[src/rtl/rggen_rtl_pkg.sv]
`default_nettype none
//------------------------------------------------------------------------------
// Module  : rggen_rtl_pkg
// Purpose : Shared types for the register-access bus: response status codes
//           returned by register blocks and the access direction encoding.
// Ports   : none (package)
// Rev     : 1.0  initial release
//------------------------------------------------------------------------------
package rggen_rtl_pkg;

   typedef enum logic [1:0] {
      RGGEN_OKAY         = 2'd0,
      RGGEN_EXOKAY       = 2'd1,
      RGGEN_SLAVE_ERROR  = 2'd2,
      RGGEN_DECODE_ERROR = 2'd3
   } rggen_status;

   typedef enum logic {
      RGGEN_READ  = 1'b0,
      RGGEN_WRITE = 1'b1
   } rggen_access;

endpackage
`default_nettype wire

[src/rtl/rggen_access_timer.sv]
`default_nettype none
//------------------------------------------------------------------------------
// Module  : rggen_access_timer
// Purpose : Watchdog for an outstanding register request. Counts enabled
//           cycles since the last clear and flags the final allowed cycle.
//           TIMEOUT_CYCLES = 0 removes the counter and never expires.
// Ports   : i_clk, i_rst     clock, asynchronous active-high reset
//           i_clear          restart the count at zero
//           i_enable         request outstanding this cycle
//           o_expired        this is the last cycle the request may wait
// Rev     : 1.0  initial release
//------------------------------------------------------------------------------
module rggen_access_timer #(
   parameter int TIMEOUT_CYCLES = 16
) (
   input  logic i_clk,
   input  logic i_rst,
   input  logic i_clear,
   input  logic i_enable,
   output logic o_expired
);

   generate
      if (TIMEOUT_CYCLES == 0) begin : g_disabled
         logic w_unused_inputs;
         assign w_unused_inputs = ^{i_clk, i_rst, i_clear, i_enable};
         assign o_expired       = 1'b0;
      end else begin : g_enabled
         localparam int c_COUNT_WIDTH =
            ($clog2(TIMEOUT_CYCLES + 1) > 1) ? $clog2(TIMEOUT_CYCLES + 1) : 1;
         localparam logic [c_COUNT_WIDTH-1:0] c_ONE  = c_COUNT_WIDTH'(1);
         localparam logic [c_COUNT_WIDTH-1:0] c_MAX  = c_COUNT_WIDTH'(TIMEOUT_CYCLES);
         localparam logic [c_COUNT_WIDTH-1:0] c_LAST = c_COUNT_WIDTH'(TIMEOUT_CYCLES - 1);

         logic [c_COUNT_WIDTH-1:0] r_count;

         // Saturates at TIMEOUT_CYCLES so a long stall can never wrap back
         // into the expiry window.
         always_ff @(posedge i_clk or posedge i_rst) begin
            if (i_rst) begin
               r_count <= '0;
            end else if (i_clear) begin
               r_count <= '0;
            end else if (i_enable && (r_count != c_MAX)) begin
               r_count <= r_count + c_ONE;
            end
         end

         assign o_expired = i_enable && (r_count == c_LAST);
      end
   endgenerate

endmodule
`default_nettype wire

[src/rtl/rggen_apb_bridge.sv]
`default_nettype none
//------------------------------------------------------------------------------
// Module  : rggen_apb_bridge
// Purpose : APB4 slave that issues single-beat requests on the internal
//           register-access bus and returns a one-cycle APB completion.
//           A watchdog converts a stalled register access into SLVERR.
// Ports   : i_clk, i_rst                  clock, async active-high reset
//           i_psel..i_pwdata              APB4 request side (pprot ignored)
//           o_pready/o_pslverr/o_prdata   APB completion, valid one cycle
//           o_reg_*                       register request, held while valid
//           i_reg_ready/status/read_data  register response
// Rev     : 1.0  initial release
//------------------------------------------------------------------------------
module rggen_apb_bridge
   import rggen_rtl_pkg::*;
#(
   parameter int ADDRESS_WIDTH  = 8,
   parameter int BUS_WIDTH      = 32,
   parameter int TIMEOUT_CYCLES = 16
) (
   input  logic                     i_clk,
   input  logic                     i_rst,
   input  logic                     i_psel,
   input  logic                     i_penable,
   input  logic                     i_pwrite,
   input  logic [ADDRESS_WIDTH-1:0] i_paddr,
   input  logic [2:0]               i_pprot,
   input  logic [BUS_WIDTH/8-1:0]   i_pstrb,
   input  logic [BUS_WIDTH-1:0]     i_pwdata,
   output logic                     o_pready,
   output logic                     o_pslverr,
   output logic [BUS_WIDTH-1:0]     o_prdata,
   output logic                     o_reg_valid,
   output logic                     o_reg_write,
   output logic [ADDRESS_WIDTH-1:0] o_reg_address,
   output logic [BUS_WIDTH-1:0]     o_reg_write_data,
   output logic [BUS_WIDTH-1:0]     o_reg_mask,
   input  logic                     i_reg_ready,
   input  logic [1:0]               i_reg_status,
   input  logic [BUS_WIDTH-1:0]     i_reg_read_data
);

   typedef enum logic [1:0] {
      IDLE     = 2'd0,
      REQUEST  = 2'd1,
      RESPONSE = 2'd2
   } state_e;

   localparam int c_ADDR_LSB = $clog2(BUS_WIDTH / 8);
   localparam logic [ADDRESS_WIDTH-1:0] c_ADDR_MASK = {ADDRESS_WIDTH{1'b1}} << c_ADDR_LSB;

   state_e                     r_state;
   logic                       r_reg_valid;
   logic                       r_reg_write;
   logic [ADDRESS_WIDTH-1:0]   r_reg_address;
   logic [BUS_WIDTH-1:0]       r_reg_write_data;
   logic [BUS_WIDTH-1:0]       r_reg_mask;
   logic                       r_pready;
   logic                       r_pslverr;
   logic [BUS_WIDTH-1:0]       r_prdata;

   state_e                     w_state_next;
   logic                       w_reg_valid_next;
   logic                       w_reg_write_next;
   logic [ADDRESS_WIDTH-1:0]   w_reg_address_next;
   logic [BUS_WIDTH-1:0]       w_reg_write_data_next;
   logic [BUS_WIDTH-1:0]       w_reg_mask_next;
   logic                       w_pready_next;
   logic                       w_pslverr_next;
   logic [BUS_WIDTH-1:0]       w_prdata_next;

   logic [BUS_WIDTH-1:0]       w_strb_mask;
   logic                       w_timer_clear;
   logic                       w_timer_expired;
   rggen_access                w_access;
   rggen_status                w_status;
   logic                       w_unused_pprot;

   assign w_access       = rggen_access'(i_pwrite);
   assign w_status       = rggen_status'(i_reg_status);
   assign w_unused_pprot = ^i_pprot;

   // Byte strobes fanned out to one mask bit per data bit.
   always_comb begin
      w_strb_mask = '0;
      for (int i = 0; i < BUS_WIDTH; i++) begin
         w_strb_mask[i] = i_pstrb[i/8];
      end
   end

   rggen_access_timer #(
      .TIMEOUT_CYCLES (TIMEOUT_CYCLES)
   ) u_access_timer (
      .i_clk     (i_clk),
      .i_rst     (i_rst),
      .i_clear   (w_timer_clear),
      .i_enable  (r_state == REQUEST),
      .o_expired (w_timer_expired)
   );

   // Next-state and next-output logic. Every output is computed one cycle
   // ahead and registered, so the APB response leaves from flops.
   always_comb begin
      w_state_next          = r_state;
      w_reg_valid_next      = 1'b0;
      w_reg_write_next      = r_reg_write;
      w_reg_address_next    = r_reg_address;
      w_reg_write_data_next = r_reg_write_data;
      w_reg_mask_next       = r_reg_mask;
      w_pready_next         = 1'b0;
      w_pslverr_next        = 1'b0;
      w_prdata_next         = '0;
      w_timer_clear         = 1'b0;

      case (r_state)
         IDLE: begin
            if (i_psel && !i_penable) begin
               w_state_next          = REQUEST;
               w_reg_valid_next      = 1'b1;
               w_reg_write_next      = (w_access == RGGEN_WRITE);
               w_reg_address_next    = i_paddr & c_ADDR_MASK;
               w_reg_write_data_next = i_pwdata;
               w_reg_mask_next       = (w_access == RGGEN_WRITE) ? w_strb_mask : '1;
               w_timer_clear         = 1'b1;
            end
         end
         REQUEST: begin
            if (i_reg_ready) begin
               w_state_next   = RESPONSE;
               w_pready_next  = 1'b1;
               w_pslverr_next = (w_status == RGGEN_SLAVE_ERROR) ||
                                (w_status == RGGEN_DECODE_ERROR);
               w_prdata_next  = r_reg_write ? '0 : i_reg_read_data;
            end else if (w_timer_expired) begin
               w_state_next   = RESPONSE;
               w_pready_next  = 1'b1;
               w_pslverr_next = 1'b1;
            end else begin
               w_reg_valid_next = 1'b1;
            end
         end
         RESPONSE: begin
            w_state_next = IDLE;
         end
         default: begin
            w_state_next = IDLE;
         end
      endcase
   end

   always_ff @(posedge i_clk or posedge i_rst) begin
      if (i_rst) begin
         r_state          <= IDLE;
         r_reg_valid      <= 1'b0;
         r_reg_write      <= 1'b0;
         r_reg_address    <= '0;
         r_reg_write_data <= '0;
         r_reg_mask       <= '0;
         r_pready         <= 1'b0;
         r_pslverr        <= 1'b0;
         r_prdata         <= '0;
      end else begin
         r_state          <= w_state_next;
         r_reg_valid      <= w_reg_valid_next;
         r_reg_write      <= w_reg_write_next;
         r_reg_address    <= w_reg_address_next;
         r_reg_write_data <= w_reg_write_data_next;
         r_reg_mask       <= w_reg_mask_next;
         r_pready         <= w_pready_next;
         r_pslverr        <= w_pslverr_next;
         r_prdata         <= w_prdata_next;
      end
   end

   assign o_pready         = r_pready;
   assign o_pslverr        = r_pslverr;
   assign o_prdata         = r_prdata;
   assign o_reg_valid      = r_reg_valid;
   assign o_reg_write      = r_reg_write;
   assign o_reg_address    = r_reg_address;
   assign o_reg_write_data = r_reg_write_data;
   assign o_reg_mask       = r_reg_mask;

endmodule
`default_nettype wire

[config.mk]
export PLATFORM = ihp-sg13g2
export DESIGN_NAME = rggen_apb_bridge
export DESIGN_NICKNAME = d
export VERILOG_FILES = /design/src/rtl/rggen_rtl_pkg.sv /design/src/rtl/rggen_access_timer.sv /design/src/rtl/rggen_apb_bridge.sv
export SDC_FILE = /design/constraint.sdc
export NUM_CORES = 1
export LEC_CHECK = 0
export CORE_MARGIN = 30
export CORE_UTILIZATION = 52
export DETAILED_ROUTE_END_ITERATION = 10
export DONT_BUFFER_PORTS = 1
export GPL_TIMING_DRIVEN = 0
export HOLD_SLACK_MARGIN = 0.06
export PLACE_DENSITY = 0.72
export SLEW_MARGIN = 0
export SYNTH_ARGS = -nofsm -noshare
export SYNTH_HDL_FRONTEND = slang
export SYNTH_HIERARCHICAL = 1
export SYNTH_SLANG_ARGS = --single-unit
[constraint.sdc]
create_clock -name i_clk -period 2.3 [get_ports i_clk]
set_clock_uncertainty 0.1 [all_clocks]
set_input_delay 0.345 -clock i_clk [delete_from_list [all_inputs] [get_ports i_clk]]
set_output_delay 0.345 -clock i_clk [all_outputs]
set_load 0.05 [all_outputs]
==> results.md, run 1 <==
- Flops & latches, synth: 85
- MaxCap Viol Count: 0
- R2r setup slk: 0.75 ns
- Fmax: 644.2 MHz
- Clk sinks: 85
- Seq. cell area: 4164 um^2
- Pre-CTS WS: 0.5543 ns
- Synth-to-Final Area Change: 30.57%
- Drt via density: 5.691
- Share of layout cells above drive strength 1: 0.07650
- PortBufs: 0
- Metal4 WL: 167 um
- Die Y-Extent: 167.6 um
- Largest net degree at the start of global routing: 17
- Routed wire length: 15,840 um
- Yosys warns: 4
- Outcome: finished, violations left
- Metal2 WL: 8680 um
- RD Place Congestion: 0.6159
- # setup viols final: 0
- Placed cells: 264
- Metal3 WL: 6989 um
- Register share of total power: 0.651
- Pwr per Cell Area: 556.7 nW/um^2
- Post_cts resized: 0
- Io pins: 195
- Worst setup EP type: flip-flop
- Starting Density: 0.5317
- Int Power: 3.127 mW
- Max-fanout violation count: 1
- Antenna violations before repair: 0
- Final hold vios: 0
- Footprint of the multi-input gates: 1408 um^2
- VDD IR max: 0.004954 V
- Worst slew pin tran: 0.3442 ns
- # diodes: 0
- Net Switching: 1.252 mW
- Relative slew slack: 0.8627
- Site row count: 28
- Die Wd: 167.6 um
- Vias in the first global route: 2,254
- Max H-tree Level: 4
- Inserted Clock Buffers: 17
- Post-Synthesis Cells: 239
- Crit Path Class: reg -> reg
- Combinational power share: 0.138
- Failing checks: fanout limit
- Synth unique cells: 23
- Top sig layer: Metal4
- DR vias: 2,083
- RSZ-0062 raised after global routing: false
- CTS tree: done
- Drt wl/cell: 43.27 um
- Tap cell count: 0
- Root Buffer: buf_4
- Clk slew on worst S/H paths: 0.04 ns
- P_leak: 293.9 nW
- First-pass GRT wire length: 21,590 um
- HPWL after detailed placement: 11,760 um
- Core box area: 11,330 um^2
- Clk pwr share: 0.211
- Sw Share: 0.2859
- Die footprint: 28,100 um^2
- Clock Tree Buf Depth: 2
- Non-Filler Instances: 366
- Residual overflow from global routing: 0
- Antenna Violating Nets Remaining: 0
- Final Max Tran Viols: 0
- Drt pass-1 iters: 4
- Post-Syn Area: 6024 um^2
- Clock Latency Late Sink: 0.33 ns
- Req. time, crit path: 2.41 ns
- # DRC: 0
- Syn Area/Cell: 25.20 um^2
- CP Launch Type: flip-flop
- Tcrit/Tclk final: 0.6749
- FILL cells: 456
- Critical Path AT: 1.66 ns
- Final Critical Period: 1.552 ns
- Detailed Route Iter0 Violations: 97
- Crit-path max FO: 8
- Hold Path Class: in -> reg
- Setup ws final: 0.7478 ns
- GRT Overall Usage: 0.07512
- Sequential-to-total area share from yosys stat: 0.6913
- Nets: 444
-- routing by layer --
layer | vias up | GRT usage
Metal1 | 1065 | -
Metal2 | 1000 | 0.1878
Metal3 | 18 | 0.1179
Metal4 | 0 | 0.002680
Metal5 | - | 0
-- area by class of cell --
class / instances / area share
multi-input cells: 108 / 0.1790
flip-flops and latches: 85 / 0.5294
repair buffers: 98 / 0.1758
plain buffers: 38 / 0.05167
clock inverters: 11 / 0.007612
inverters: 7 / 0.004844
tie cells: 2 / 0.001845
clock buffers: 17 / 0.04983
-- sequential cells by signal, summed over array words and instances (netlist names) --
signal                            flops
o_reg_write                           1
o_reg_valid                           1
o_reg_address                         6
r_state                               2
u_access_timer/g_enabled.r_count      5
o_prdata                             32
o_pready                              1
o_reg_mask                            4
o_pslverr                             1
o_reg_write_data                     32
-- cells in the mapped netlist --
master / count / share of area
nand2_1: 3 / 0.0036
o21ai_1: 2 / 0.0030
mux2_1: 43 / 0.13
nor2_1: 6 / 0.0072
or2_1: 1 / 0.0015
nor2b_1: 1 / 0.0015
or3_1: 1 / 0.0021
and2_1: 32 / 0.048
inv_1: 7 / 0.0063
xor2_1: 2 / 0.0048
nor4_2: 1 / 0.0036
buf_8: 8 / 0.031
dfrbpq_1: 85 / 0.69
tielo: 1 / 0.0012
nand2b_1: 6 / 0.0090
nor3_2: 1 / 0.0027
buf_1: 30 / 0.036
a21oi_1: 3 / 0.0045
xnor2_1: 1 / 0.0024
nand2b_2: 1 / 0.0024
a21o_1: 2 / 0.0042
nand3_1: 1 / 0.0015
nand4_1: 1 / 0.0018
-- layout by cell type, fill, tap and decap left out, types with 2 or more instances in the layout --
| cell type | count |
|---|---|
| tielo | 2 |
| mux2_1 | 43 |
| xor2_1 | 2 |
| and2_1 | 32 |
| nand2_1 | 3 |
| dfrbpq_1 | 85 |
| nand2b_1 | 6 |
| inv_1 | 18 |
| dlygate4sd3_1 | 74 |
| buf_8 | 24 |
| nor2_1 | 6 |
| buf_1 | 54 |
| a21o_1 | 2 |
| o21ai_1 | 2 |
| a21oi_1 | 3 |
-- stage by stage --
stage / hold slack [ns] / instance area [um^2] / utilization / total power, mW / TNS, ns
global placement: 0.2084 / 6031 / 0.5324 / 3.390 / -13.55
finish: 0.07723 / 7865 / 0.6943 / 4.379 / 0
floorplan: 0.1908 / 6031 / - / 3.260 / 0
global route: 0.06017 / 7865 / 0.6943 / 4.518 / 0
detailed placement: 0.2200 / 6205 / 0.5477 / 3.403 / 0
CTS: 0.06294 / 7849 / 0.6928 / 4.401 / 0
-- repair_timing --
item                                   CTS  global route
endpoints found under the hold margin   72             1
hold buffers                            73             1
setup buffers                            0             0
-- cell families (layout without fill, tap and decap cells) --
logic type             after synthesis  in the layout  share of synthesized area
flip-flops                          85             85                     0.6913
AO/OA/AOI/OAI                        7              7                    0.01175
buffers and inverters               45            171                    0.07380
other                                1              2                   0.001205
multiplexers                        43             43                     0.1295
AND/OR/NAND/NOR                     55             55                    0.08524
XOR/XNOR                             3              3                   0.007229
-- path summary, 6_finish.rpt --
check | from | endpoint | cells past startpoint
worst max-delay path | r_state[0] | o_reg_write_data[6] | 6
worst min-delay path | i_pwrite | o_reg_mask[7] | 2
worst max register to register | r_state[0] | o_reg_write_data[6] | 6
worst min register to register | r_state[0] | o_pslverr | 2
max in group asynchronous | i_rst | o_prdata[0] | 4
min in group asynchronous | i_rst | u_access_timer/g_enabled.r_count[1] | 1
-- power by group through the flow --
stage / clock [mW] / combinational [mW] / sequential (mW)
4_1_cts: 0.936 / 0.606 / 2.86
3_5_place_dp: 0 / 0.526 / 2.88
2_1_floorplan: 0 / 0.456 / 2.80
5_1_grt: 0.998 / 0.641 / 2.88
3_3_place_gp: 0 / 0.507 / 2.88
6_report: 0.923 / 0.605 / 2.85
-- critical path, stage by stage (launching register included) --
cell,delay (ns)
dfrbpq_1,0.19
nor4_2,0.15
buf_8,0.12
buf_1,0.26
buf_8,0.16
buf_1,0.22
mux2_1,0.23
Note: power is estimated with default switching activity, not from simulation.
==> run 2, diff against run 1 <==
- PLACE_DENSITY: 0.72 -> 0.75
- clock period: 2.3 -> 1.34 ns (I/O delays scaled with it)
==> results.md, run 2 (synthesis gave the netlist of run 1 again) <==
- Clock Latency Late Sink: 0.33 ns
- Share of layout cells above drive strength 1: 0.1043
- # DRC: 0
- Drt wl/cell: 43.25 um
- Final Max Tran Viols: 0
- MaxCap Viol Count: 0
- Antenna Violating Nets Remaining: 0
- Max H-tree Level: 4
- Die Wd: 167.6 um
- Commonest non-fill, non-tap cell in the layout: dfrbpq_1
- Critical-path cell list: buf_1
- DR vias: 2,131
- Site row count: 28
- Crit-path max FO: 9
- Root Buffer: buf_4
- Tap cell count: 0
- Worst path buffer plus inverter count: 1
- Largest net degree at the start of global routing: 17
- FILL cells: 433
- Hold Path Class: in -> async
- First-pass GRT wire length: 22,360 um
- Die Y-Extent: 167.6 um
- Routed wire length: 16,180 um
- Final hold vios: 0
- FF-to-FF path depth: 4
- Pwr per Cell Area: 939.6 nW/um^2
- Tcrit/Tclk final: 0.9749
- Most frequent cells in the layout: 82 x dfrbpq_1, 81 x dlygate4sd3_1, 48 x buf_1, 43 x mux2_1, 32 x and2_1
- Core box area: 11,330 um^2
- Levels on crit path: 1
- Detailed Route Iter0 Violations: 122
- RD Place Congestion: 0.6032
- Nets: 452
- Tot Pwr: 7.562 mW
- Clk slew on worst S/H paths: 0.04 ns
- Fmax: 765.5 MHz
- Clock Tree Buf Depth: 2
- Starting Density: 0.5317
- Failing checks: fanout limit
- Crit path largest cell delay: 0.38 ns
- Footprint of the multi-input gates: 1408 um^2
- Metal4 usage: 0
- Outcome: finished, violations left
- GRT Overall Usage: 0.07758
- FF-to-FF Start: r_state[0]
- Seq. cell area: 4169 um^2
- RSZ-0062 raised after global routing: true
- # diodes: 0
- P_leak: 288.4 nW
- CP max stage cell: dfrbpq_1
- Metal3 Use GR: 0.1250
- CTS tree: done
- VDD IR max: 0.007451 V
- Residual overflow from global routing: 0
- Vias in the first global route: 2,332
- Final Critical Period: 1.306 ns
- Drt pass-1 iters: 4
- Critical Path AT: 1.01 ns
- Critical Path Source: o_reg_mask[30]
- # setup viols final: 0
- Antenna violations before repair: 0
- PortBufs: 0
- Relative slew slack: 0.8697
- Max-fanout violation count: 1
- Die footprint: 28,100 um^2
- GRT Metal2 Usage: 0.1925
- Io pins: 195
- Inserted Clock Buffers: 17
- CP Launch Type: flip-flop
- Crit Path Class: reg -> out
- Worst slew pin tran: 0.3267 ns
- Clk sinks: 85
- Top Usage Layer GRT: Metal2
- Synth-to-Final Area Change: 33.61%
- Final core utilization: 0.7104
- HPWL after detailed placement: 11,760 um
- Worst setup EP type: primary output
- Drt via density: 5.698
- Crit path max-delay family: flip-flops
- Req. time, crit path: 1.04 ns
[run 2: cell types whose count changed in the layout (fill, tap and decap cells not counted)]
cell,delta
dfrbpq_1,-3
dlygate4sd3_1,+7
buf_8,+1
inv_1,-1
buf_4,+5
inv_2,+1
buf_2,+1
dfrbpq_2,+3
buf_1,-6
[run 2: final timing paths]
| check | to | slack [ns] |
|---|---|---|
| setup / recovery | o_reg_mask[30] | 0.03 |
| max in group asynchronous | o_reg_write_data[10] | 0.38 |
| setup reg to reg | o_reg_address[6] | 0.06 |
| hold reg to reg | r_state[1] | 0.24 |
| min in group i_clk | o_reg_mask[7] | 0.16 |
| hold / removal | o_prdata[31] | 0.14 |
[run 2: power by group]
part	switching, mW	internal, mW
clock network	0.642	0.924
logic	0.595	0.493
registers	0.917	3.99
total	2.15	5.41
[run 2: final cells by class]
type	instances	share of cell area
flip-flops and latches	85	0.5180
repair buffers	106	0.1934
multi-input cells	108	0.1749
plain buffers	38	0.05072
clock buffers	17	0.04869
clock inverters	11	0.007439
inverters	7	0.004959
tie cells	2	0.001803
[run 2: per-stage QoR]
stage	cell area, um^2	setup WS (ns)	hold slack [ns]	instances	TNS (ns)
after floorplan	6033	0.1348	0.1875	240	0
after global placement	6033	-0.1073	0.1883	240	-7.035
after detailed placement	6200	-0.4675	0.1887	263	-11.03
after CTS	8027	0.009818	0.1531	374	0
after global routing	8049	-0.02653	0.1420	374	-0.1483
final	8049	0.03364	0.1432	374	0
[run 2: repair_timing]
action                                  in CTS  in global routing
setup buffers                                3                  0
endpoints found under the hold margin       86                  0
resized for setup                            8                  6
pin swaps                                    2                  1
hold buffers                                81                  0
endpoints found under the setup margin      48                 26
[run 2: metal layers]
layer	vias to the layer above	wire length (um)
Metal2	1028	8796
Metal4	0	69
Metal1	1085	-
Metal3	18	7311
Metal5	-	0
[run 2: worst min-delay path: cells and delay by family]
kind | cells | cell delay, ns
buf+inv | 3 | 0.25
